## src/rtl/wptr_full_ctl.sv

```systemverilog
// Async FIFO write-side controller: rptr sync, write pointers, full/level status.
// Optional level/almost-full logic is built only when WPTR_AFULL_EN is defined.
module wptr_full_ctl #(
    parameter int ADDRSIZE     = 4,
    parameter int SYNC_STAGES  = 2,
    parameter int AFULL_THRESH = 12
) (
    input  logic                wclk,
    input  logic                wrst_n,
    input  logic                winc,
    input  logic [ADDRSIZE:0]   rptr,
    input  logic                woverflow_clr,
    output logic                wen,
    output logic [ADDRSIZE-1:0] waddr,
    output logic [ADDRSIZE:0]   wptr,
    output logic                wfull,
    output logic                wafull,
    output logic [ADDRSIZE:0]   wlevel,
    output logic                woverflow
);

    localparam int PW = ADDRSIZE + 1;

    if (SYNC_STAGES < 2 || AFULL_THRESH < 1 ||
        AFULL_THRESH > (1 << ADDRSIZE)) begin : g_bad_param
        $error("wptr_full_ctl: illegal parameter value");
    end

    logic [ADDRSIZE:0] sync_q [SYNC_STAGES];
    logic [ADDRSIZE:0] sync_d [SYNC_STAGES];
    logic [ADDRSIZE:0] wq_rptr;
    logic [ADDRSIZE:0] wbin_q, wbin_d;
    logic [ADDRSIZE:0] wptr_q, wptr_d;
    logic              wfull_q, wfull_d;
    logic              wovf_q, wovf_d;

    assign wq_rptr = sync_q[SYNC_STAGES-1];

    // Gating with wrst_n keeps the memory write enable low throughout reset.
    assign wen = winc & ~wfull_q & wrst_n;

    always_comb begin
        sync_d[0] = rptr;
        for (int i = 1; i < SYNC_STAGES; i++) begin
            sync_d[i] = sync_q[i-1];
        end
    end

    always_comb begin
        wbin_d  = wbin_q + PW'(wen);
        wptr_d  = (wbin_d >> 1) ^ wbin_d;
        wfull_d = (wptr_d == {~wq_rptr[ADDRSIZE:ADDRSIZE-1],
                              wq_rptr[ADDRSIZE-2:0]});
        wovf_d  = wovf_q;
        if (winc & wfull_q) begin
            wovf_d = 1'b1;
        end else if (woverflow_clr) begin
            wovf_d = 1'b0;
        end
    end

    always_ff @(posedge wclk or negedge wrst_n) begin
        if (!wrst_n) begin
            for (int i = 0; i < SYNC_STAGES; i++) begin
                sync_q[i] <= '0;
            end
            wbin_q  <= '0;
            wptr_q  <= '0;
            wfull_q <= 1'b0;
            wovf_q  <= 1'b0;
        end else begin
            for (int i = 0; i < SYNC_STAGES; i++) begin
                sync_q[i] <= sync_d[i];
            end
            wbin_q  <= wbin_d;
            wptr_q  <= wptr_d;
            wfull_q <= wfull_d;
            wovf_q  <= wovf_d;
        end
    end

    assign waddr     = wbin_q[ADDRSIZE-1:0];
    assign wptr      = wptr_q;
    assign wfull     = wfull_q;
    assign woverflow = wovf_q;

`ifdef WPTR_AFULL_EN
    localparam logic [ADDRSIZE:0] AFULL_LVL = PW'(AFULL_THRESH);

    logic [ADDRSIZE:0] rbin_s;
    logic [ADDRSIZE:0] wlevel_q, wlevel_d;
    logic              wafull_q, wafull_d;

    always_comb begin
        for (int i = 0; i < PW; i++) begin
            rbin_s[i] = ^(wq_rptr >> i);
        end
        wlevel_d = wbin_d - rbin_s;
        wafull_d = (wlevel_d >= AFULL_LVL);
    end

    always_ff @(posedge wclk or negedge wrst_n) begin
        if (!wrst_n) begin
            wlevel_q <= '0;
            wafull_q <= 1'b0;
        end else begin
            wlevel_q <= wlevel_d;
            wafull_q <= wafull_d;
        end
    end

    assign wlevel = wlevel_q;
    assign wafull = wafull_q;
`else
    assign wlevel = '0;
    assign wafull = 1'b0;
`endif

endmodule

```

## config.mk

```make
export PLATFORM = ihp-sg13g2
export DESIGN_NAME = wptr_full_ctl
export DESIGN_NICKNAME = d
export VERILOG_FILES = /design/src/rtl/wptr_full_ctl.sv
export SDC_FILE = /design/constraint.sdc
export NUM_CORES = 1
export LEC_CHECK = 0
export BUFFER_PORTS_ARGS = -buffer_cell sg13g2_buf_2
export CORE_MARGIN = 24
export CORE_UTILIZATION = 35
export CTS_CLUSTER_SIZE = 4
export DETAILED_ROUTE_END_ITERATION = 16
export PLACE_DENSITY = 0.6
export SYNTH_ARGS = -nofsm -noshare
export SYNTH_HDL_FRONTEND = slang
export SYNTH_SLANG_ARGS = --single-unit
```

## constraint.sdc

```tcl
create_clock -name wclk -period 0.9 [get_ports wclk]
set_clock_uncertainty 0.05 [all_clocks]
set_input_delay 0.135 -clock wclk [delete_from_list [all_inputs] [get_ports wclk]]
set_output_delay 0.135 -clock wclk [all_outputs]
set_load 0.1 [all_outputs]
```

==> metrics.md, run 1 <==
| Metric | Value |
|---|---|
| Status | `complete, but fails checks` |
| Failing checks | `negative setup slack` |
| HP Class | `input pin to register` |
| Leakage | `145 nW` |
| DR iter-0 viols | `68` |
| Final WL | `3250 um` |
| Worst R2R Start | `wfull$_DFF_PN0_` |
| Setup TNS Final | `-1.42 ns` |
| Antenna violations before repair | `0` |
| Worst Tran Pin Value | `~0.22 ns` |
| Seq/Total Area, Yosys | `0.608` |
| Vias in the first global route | `around 750` |
| Final ANT Viol Nets | `0` |
| Clock-pin slew on the worst setup and hold paths | `approximately 0.070 ns` |
| Post-DP HPWL | `about 2400 um` |
| Clock latency on the worst-skew pair | `about 0.19 ns` |
| PnR worst setup slack | `-0.195 ns` |
| Relative slew slack | `0.913` |
| Via/cell ratio | `4.96` |
| Power share of the clock group | `0.080` |
| Clk buf depth | `2` |
| Syn_area_per_cell | `between 20 and 25 um2` |
| Max cap viols | `0` |
| Synth Warn # | `1` |
| Period minus WS final | `around 1.1 ns` |
| Maximum number of pins on one net before global-route repair | `9` |
| Nets | `between 150 and 200` |
| Total gr overflow | `0` |
| Final Util | `0.539` |
| Worst IR Drop VDD | `around 12000 uV` |
| Setup Crit Path Kind | `register to register` |
| Sw Ratio | `0.402` |
| Worst reg-to-reg path cell count | `7` |
| # diodes | `0` |
| GPL Wtd Cong | `approximately 0.52` |
| Wire per inst | `roughly 23 um` |
| Placed cell count | `125` |
| Share of cells above drive strength 1 | `0.361` |
| Max-slew violations | `0` |
| Period utilization | `1.22` |
| Drt pass-1 iters | `4` |
| Worst Path Max Fanout | `7` |
| Layout Cells excl Fill | `144` |
| Hold Path Depth | `4` |
| Clk root buf | `buf_2` |
| Comb pwr share | `0.502` |
| Tap cell count | `0` |
| Die area | `about 14000 um2` |
| RSZ-0062 raised after global routing | `yes` |
| R2R setup slack | `-0.20 ns` |
| Power per Cell Area | `roughly 1700 nW/um2` |
| Yosys reg bits | `21` |
| Worst EP arrival | `about 1.1 ns` |
| Syn-to-layout area delta | `41.5%` |
| Residual DRC count | `0` |
| Syn Inst Count | `between 80 and 90` |
| Netlist cell types | `24` |
| Placement row count | `17` |
| # setup viols final | `10` |
| Number of buffers created by CTS | `5` |
| Max Fclk | `913 MHz` |
| Port Buffers | `20` |
| Final Total Pwr | `4.06 mW` |
| Critical R2R Capture | `wfull$_DFF_PN0_` |
| H-tree lvl count | `2` |
| CP startpoint kind | `register` |
| GRT Util Overall | `0.0334` |
| Fill cells | `245` |
| Initial Utilization | `0.381` |
| Wire length of the first global-routing pass | `4950 um` |
| Hold EP | `woverflow$_DFFE_PN0P_` |
| Sequential share of power | `0.418` |
| Pre-CTS WS | `-0.165 ns` |
| Pint | `roughly 2.4 mW` |
| Vias | `714` |
| Die width | `about 120 um` |
| Total clock sinks | `21` |
| HP Start | `woverflow_clr` |
| Psw | `around 1.6 mW` |
| Die height | `roughly 120 um` |
| Final hold violations | `0` |
| Core ar. | `around 4400 um2` |
| CTS tree | `done` |
| Required @ worst endpoint | `between 0.9 and 1 ns` |
| CP endpoint kind | `register` |
| Syn Std Cell Area | `about 1700 um2` |
| Max-fanout violation count | `0` |
| I/O pin count | `27` |
==> registers in the layout, summed over array words and instances, names as in the netlist <==
register / cells
sync_d: 5
wptr: 4
woverflow: 1
wbin_q: 5
wfull: 1
wq_rptr: 5
==> through the flow <==
step / instance area (um2) / hold WS [ns]
final: 2400 / 0.0918
after floorplan: 1770 / 0.117
after global routing: 2400 / 0.0791
after global placement: 2100 / 0.135
after detailed placement: 2100 / 0.136
after CTS: 2330 / 0.0847
==> logic make-up (layout without fill, tap and decap cells) <==
group                  after synthesis  after routing  share of synthesized area
other                                1              6                    0.00429
flip-flops                          21             21                      0.608
AND/OR/NAND/NOR                     24             24                      0.147
AO/OA/AOI/OAI                        7              7                     0.0450
XOR/XNOR                            15             15                      0.129
buffers and inverters               16             71                     0.0675
==> worst max-delay path, stage by stage, from the launching register on <==
cell      delay (ns)
dfrbpq_2        0.20
nand3b_1        0.13
buf_8           0.11
buf_1           0.09
nor2_2          0.06
a221oi_1        0.08
nor4_1          0.19
nor3_1          0.08
==> repair_timing <==
item                                    CTS  global route
hold endpoints to repair                  5             0
setup buffers                             6             3
endpoints found under the setup margin   13            16
pin swaps                                 5             3
gates resized for setup                  14             8
hold buffers                              5             0
gates cloned                              0             0
==> routing by layer <==
layer   routed length (um)  GRT usage
Metal5                   0          0
Metal4                  61          0
Metal3                1440     0.0560
Metal2                1740     0.0805
==> worst max path at each step <==
stage | endpoint | slack [ns] | startpoint
5_1_grt | wfull$_DFF_PN0_ | -0.24 | wfull$_DFF_PN0_
3_3_place_gp | wfull$_DFF_PN0_ | -0.13 | wrst_n
4_1_cts | wfull$_DFF_PN0_ | -0.15 | wfull$_DFF_PN0_
6_report | wfull$_DFF_PN0_ | -0.20 | wfull$_DFF_PN0_
3_5_place_dp | wfull$_DFF_PN0_ | -0.16 | wrst_n
2_1_floorplan | wfull$_DFF_PN0_ | -0.22 | wbin_q[3]$_DFF_PN0_
==> cell type report <==
class | instances | area (um2) | area share
clock buffers | 5 | 45.4 | 0.0189
clock inverters | 3 | 16.3 | 0.00682
inverters | 7 | 47.2 | 0.0197
multi-input cells | 46 | 572 | 0.239
flip-flops and latches | 21 | 1040 | 0.434
tie cells | 6 | 43.5 | 0.0182
repair buffers | 56 | 631 | 0.264
==> power by group through the flow <==
stage	Sequential, mW	Combinational [mW]	Clock [mW]
final	1.70	2.03	0.324
after global routing	1.71	2.16	0.384
after CTS	1.70	1.92	0.341
after detailed placement	1.72	1.79	0
after global placement	1.72	1.77	0
after floorplan	2.46	0.630	0
==> Yosys cell counts, drive strengths merged <==
cell,n,area [um2]
a22oi,1,10.8
nand3b,4,50.8
nand2b,1,9.07
nand3,2,18.1
a21oi,3,27.2
nor2b,1,9.07
inv,7,38.1
dfrbpq,21,1030
nor3,3,34.5
nor2,5,36.3
buf,9,76.2
a221oi,2,29.0
nand4,1,10.9
nand2,3,21.8
o21ai,1,9.07
tielo,1,7.26
xnor2,11,160
xor2,4,58.1
or3,1,14.5
nor4,3,43.5
==> cell usage in the layout, fill, tap and decap left out, types with 2 or more instances in the layout <==
cell and n:
dlygate4sd3_1 5, buf_8 6, nor2_1 3, a21oi_2 2
inv_1 7, a221oi_1 2, nor4_1 2, nand3_1 2
dfrbpq_2 6, tielo 6, buf_2 25, inv_2 2
nor3_1 2, xor2_1 4, nor2_2 2, dfrbpq_1 15
xnor2_1 11, nand3b_1 4, nand2_2 3, buf_1 23
Power figures use the tool's default switching activity.
==> inputs of run 2 (changes only) <==
--- a/config.mk
+++ b/config.mk
@@ -10,7 +10,7 @@
 export CORE_UTILIZATION = 35
 export CTS_CLUSTER_SIZE = 4
 export DETAILED_ROUTE_END_ITERATION = 16
-export PLACE_DENSITY = 0.6
+export PLACE_DENSITY = 0.57
 export SYNTH_ARGS = -nofsm -noshare
 export SYNTH_HDL_FRONTEND = slang
 export SYNTH_SLANG_ARGS = --single-unit
==> constraint.sdc (replaced) <==
create_clock -name wclk -period 1.4 [get_ports wclk]
set_clock_uncertainty 0.05 [all_clocks]
set_input_delay 0.21 -clock wclk [delete_from_list [all_inputs] [get_ports wclk]]
set_output_delay 0.21 -clock wclk [all_outputs]
set_load 0.1 [all_outputs]
==> run 2 against run 1 <==
The flow now finishes without violations. Worst hold slack got worse by 0.044 ns. Non-clock buffer count is 29 lower. Combinational power down 50%. Critical endpoint is now wen. Largest cell class unchanged. Largest power group is now registers.
==> metrics.md, run 2 (synthesized netlist as in run 1, its figures left out) <==
| Metric | Value |
|---|---|
| DR iter-0 viols | `33` |
| Wire per inst | `between 20 and 25 um` |
| Die area | `between 10000 and 15000 um2` |
| Maximum number of pins on one net before global-route repair | `9` |
| Final Total Pwr | `2.32 mW` |
| Clk buf depth | `2` |
| # diodes | `0` |
| # setup viols final | `0` |
| Final hold violations | `0` |
| Cts hold-fix bufs | `0` |
| Total gr overflow | `0` |
| Final ANT Viol Nets | `0` |
| Die height | `about 120 um` |
| Period utilization | `0.911` |
| H-tree lvl count | `2` |
| GPL Wtd Cong | `0.519` |
| Via/cell ratio | `~5.5` |
| Worst EP arrival | `~1 ns` |
| Max-fanout violation count | `0` |
| Core ar. | `4440 um2` |
| Clk root buf | `buf_2` |
| Worst IR Drop VDD | `13800 uV` |
| Tap cell count | `0` |
| Final WL | `between 2000 and 3000 um` |
| GRT Util Overall | `0.0297` |
| Max Fclk | `784 MHz` |
| Period minus WS final | `approximately 1.3 ns` |
| CP endpoint kind | `output port` |
| Relative slew slack | `0.912` |
| Wire length of the first global-routing pass | `between 4000 and 5000 um` |
| Fill cells | `265` |
| Total clock sinks | `21` |
| Setup Buffers After CTS | `0` |
| Nets | `123` |
| Initial Utilization | `0.381` |
| Die width | `approximately 120 um` |
| Worst Path Max Fanout | `5` |
| Share of cells above drive strength 1 | `0.243` |
| Placement row count | `17` |
| Vias | `~630` |
| RSZ-0062 raised after global routing | `no` |
| Cells resized by post-CTS repair | `0` |
| HP Class | `input pin to register` |
| Clock latency on the worst-skew pair | `~0.19 ns` |
| Drt pass-1 iters | `4` |
| Most common cell after layout, fill and taps aside | `buf_2` |
| Syn-to-layout area delta | `17.1%` |
| Max-slew violations | `0` |
| Leakage | `about 160 nW` |
| Clock-pin slew on the worst setup and hold paths | `around 0.06 ns` |
| Vias in the first global route | `approximately 660` |
| Worst Tran Pin Value | `0.220 ns` |
| Post-DP HPWL | `between 2000 and 2500 um` |
| I/O pin count | `27` |
| Port Buffers | `20` |
| Power per Cell Area | `around 1200 nW/um2` |
| Most frequent cells in the layout | `24 x buf_2, 21 x dfrbpq_1, 11 x xnor2_1, 10 x inv_1, 7 x buf_1` |
| Number of buffers created by CTS | `5` |
| CP startpoint kind | `register` |
| Setup TNS Final | `0 ns` |
| Antenna violations before repair | `0` |
| Required @ worst endpoint | `~1.1 ns` |
| Status | `completed` |
| Setup Crit Path Kind | `register to output port` |
| Residual DRC count | `0` |
| Max cap viols | `0` |
| CTS tree | `done` |
-- run 2: changes by cell type in the layout (fill, tap and decap cells not counted), sizes merged --
cell         change
dlygate4sd3      -5
buf             -24
-- run 2: layout make-up --
type / count / area (um2) / share of cell area
clock inverters: 3 / 16.3 / 0.00823
tie cells: 6 / 43.5 / 0.0220
multi-input cells: 46 / 543 / 0.274
repair buffers: 27 / 269 / 0.135
clock buffers: 5 / 45.4 / 0.0229
flip-flops and latches: 21 / 1030 / 0.519
inverters: 7 / 38.1 / 0.0192
-- run 2: power by group --
| group | switching [mW] | internal, mW |
|---|---|---|
| combinational | 0.762 | 0.257 |
| sequential | 0.0788 | 1.01 |
| clock | 0.131 | 0.0779 |
-- run 2: per-layer routing --
metal   global-route usage  share of wire  wire length, um  vias to the layer above
Metal5                   0              0                0                        -
Metal4                   0         0.0095               26                        0
Metal3              0.0519           0.50             1360                        6
Metal2              0.0687           0.49             1360                      279
Metal1                   -              -                -                      343
-- run 2: worst max-delay path, stage by stage (launching register included) --
cell      delay [ns]
dfrbpq_1        0.20
nand3b_1        0.23
buf_1           0.18
inv_1           0.10
buf_16          0.11
-- run 2: per-stage QoR --
step	setup WS, ns	cell area (um2)	hold slack, ns	instances	util
2_1_floorplan	0.0376	1730	0.134	89	-
3_3_place_gp	0.177	1920	0.134	107	0.433
3_5_place_dp	0.124	1920	0.134	107	0.433
4_1_cts	0.107	1980	0.0383	115	0.446
5_1_grt	0.0168	1980	0.0186	115	0.446
6_report	0.124	1980	0.0474	115	0.446
-- run 2: final timing paths --
| path | to | depth (start not counted) | startpoint | slack, ns |
|---|---|---|---|---|
| max in group asynchronous | sync_d[4]$_DFF_PN0_ | 3 | wrst_n | 0.69 |
| worst max register to register | wfull$_DFF_PN0_ | 5 | wfull$_DFF_PN0_ | 0.22 |
| worst max-delay path | wen | 4 | wfull$_DFF_PN0_ | 0.12 |
| worst min-delay path | sync_d[1]$_DFF_PN0_ | 1 | rptr[1] | 0.05 |
| worst min register to register | wq_rptr[4]$_DFF_PN0_ | 0 | sync_d[4]$_DFF_PN0_ | 0.15 |
| min in group asynchronous | wbin_q[3]$_DFF_PN0_ | 1 | wrst_n | 0.16 |
==> inputs of run 3 (changes only) <==
--- a/config.mk
+++ b/config.mk
@@ -10,6 +10,7 @@
 export CORE_UTILIZATION = 35
 export CTS_CLUSTER_SIZE = 4
 export DETAILED_ROUTE_END_ITERATION = 16
+export HOLD_SLACK_MARGIN = 0.12
 export PLACE_DENSITY = 0.57
 export SYNTH_ARGS = -nofsm -noshare
 export SYNTH_HDL_FRONTEND = slang
==> run 3 against run 2 <==
Register-to-register slack hardly changed. Via count is 4.1% higher. Highest routed layer is now Metal5. Sequential power hardly changed. Sequential share of layout area is 2.1 points lower. Critical path type unchanged.
==> metrics.md, run 3 (synthesized netlist as in run 1, its figures left out) <==
| Metric | Value |
|---|---|
| Post-DP HPWL | `roughly 2200 um` |
| I/O pin count | `27` |
| CP endpoint kind | `output port` |
| Setup Crit Path Kind | `register to output port` |
| Wire per inst | `approximately 23 um` |
| Critical path's top delay family | `buffers and inverters` |
| Status | `completed` |
| GPL Wtd Cong | `roughly 0.52` |
| Setup TNS Final | `0 ns` |
| Worst R2R Start | `wfull$_DFF_PN0_` |
| Total gr overflow | `0` |
| HP Class | `register to register` |
| Die width | `about 120 um` |
| Nets | `128` |
| DR iter-0 viols | `26` |
| GRT Util Overall | `0.0306` |
| Required @ worst endpoint | `~1.1 ns` |
| Vias | `around 650` |
| Final hold violations | `0` |
| Max cap viols | `0` |
| Relative slew slack | `0.912` |
| Drt pass-1 iters | `4` |
| Clk buf depth | `2` |
| Port Buffers | `20` |
| Period utilization | `0.911` |
| Die height | `118 um` |
| CP startpoint kind | `register` |
| Hold slack | `between 0.15 and 0.2 ns` |
| Max-slew violations | `0` |
| Clk root buf | `buf_2` |
| CP peak stage delay | `between 0.2 and 0.25 ns` |
| Placed cell count | `roughly 110` |
| Syn-to-layout area delta | `22.0%` |
| Critical Path Start | `wfull$_DFF_PN0_` |
| Power per Cell Area | `around 1100 nW/um2` |
| Max-fanout violation count | `0` |
| # diodes | `0` |
| Worst Tran Pin Value | `0.220 ns` |
| Via/cell ratio | `around 5.5` |
| Most frequent cells in the layout | `24 x buf_2, 21 x dfrbpq_1, 11 x xnor2_1, 10 x inv_1, 7 x buf_1` |
| Worst reg-to-reg path cell count | `5` |
| Critical R2R Capture | `wfull$_DFF_PN0_` |
| Final Total Pwr | `around 2.3 mW` |
| Max Fclk | `a little under 800 MHz` |
| Crit-path cells | `nand3b_1 -> buf_1 -> inv_1 -> buf_16` |
| Final WL | `2820 um` |
| R2R setup slack | `between 0.2 and 0.25 ns` |
| Termination of the worst setup path | `wen` |
| Layout Cells excl Fill | `120` |
| WP buf/inv | `3` |
| Tap cell count | `0` |
| Setup Buffers After CTS | `0` |
| Vias in the first global route | `roughly 660` |
| Worst EP arrival | `a little over 1 ns` |
| Period minus WS final | `1.28 ns` |
| Initial Utilization | `0.381` |
| Placement row count | `17` |
| RSZ-0062 raised after global routing | `no` |
| Worst Path Max Fanout | `5` |
| Share of cells above drive strength 1 | `0.233` |
| Final ANT Viol Nets | `0` |
| Clock-pin slew on the worst setup and hold paths | `about 0.07 ns` |
| CP Depth | `4` |
| Antenna violations before repair | `0` |
| Core ar. | `approximately 4400 um2` |
| Leakage | `around 160 nW` |
| Cells resized by post-CTS repair | `0` |
| Number of buffers created by CTS | `5` |
| Die area | `between 10000 and 15000 um2` |
| CTS tree | `done` |
| # setup viols final | `0` |
| Maximum number of pins on one net before global-route repair | `9` |
| Total clock sinks | `21` |
| Wire length of the first global-routing pass | `approximately 4300 um` |
| Residual DRC count | `0` |
| Most common cell after layout, fill and taps aside | `buf_2` |
| Worst IR Drop VDD | `15400 uV` |
| H-tree lvl count | `2` |
| Clock latency on the worst-skew pair | `approximately 0.19 ns` |
| Crit-path slowest cell | `nand3b_1` |
[run 3: changes by cell type in the layout (fill, tap and decap cells not counted), sizes merged]
cell         change
dlygate4sd3      +5
[run 3: metal layers]
metal / GRT usage / up-vias / routed length [um]
Metal5: 0 / - / 14
Metal4: 0 / 3 / 44
Metal3: 0.0519 / 14 / 1340
Metal2: 0.0727 / 284 / 1410
Metal1: - / 353 / -
[run 3: how the worst min path moves through the flow]
stage	start	endpoint	slack, ns	depth (start not counted)
4_1_cts	wrst_n	wbin_q[3]$_DFF_PN0_	0.15	1
2_1_floorplan	sync_d[0]$_DFF_PN0_	wq_rptr[0]$_DFF_PN0_	0.13	0
3_3_place_gp	sync_d[0]$_DFF_PN0_	wq_rptr[0]$_DFF_PN0_	0.13	0
3_5_place_dp	sync_d[0]$_DFF_PN0_	wq_rptr[0]$_DFF_PN0_	0.13	0
6_report	sync_d[4]$_DFF_PN0_	wq_rptr[4]$_DFF_PN0_	0.15	0
5_1_grt	wrst_n	wbin_q[3]$_DFF_PN0_	0.14	1
[run 3: through the flow]
| step | util | setup slack (ns) | instance area, um2 |
|---|---|---|---|
| after global placement | 0.433 | 0.177 | 1920 |
| after global routing | 0.465 | 0.0168 | 2060 |
| after detailed placement | 0.433 | 0.124 | 1920 |
| after floorplan | - | 0.0376 | 1730 |
| after CTS | 0.465 | 0.107 | 2060 |
| final | 0.465 | 0.124 | 2060 |
[run 3: cell type report]
| type | count | area, um2 |
|---|---|---|
| clock buffers | 5 | 45.4 |
| multi-input cells | 46 | 543 |
| flip-flops and latches | 21 | 1030 |
| fillers | 261 | 2380 |
| clock inverters | 3 | 16.3 |
| tie cells | 6 | 43.5 |
| inverters | 7 | 38.1 |
| repair buffers | 32 | 350 |
[run 3: worst reg2reg max path, stage delays in order (launching register included)]
cell and delay (ns):
dfrbpq_1 0.20, nand3b_1 0.23, nor3_2 0.22, nor3_1 0.10
nor4_1 0.19, nor3_1 0.08
[run 3: power breakdown]
part / switching (mW) / internal, mW
clock: 0.133 / 0.0779
combinational: 0.764 / 0.264
sequential: 0.0786 / 1.01
total: 0.975 / 1.36
[run 3: what timing repair did]
item | 4_1_cts | 5_1_grt
hold endpoints to repair | 5 | 0
endpoints found under the setup margin | 0 | 0
hold buffers | 5 | 0
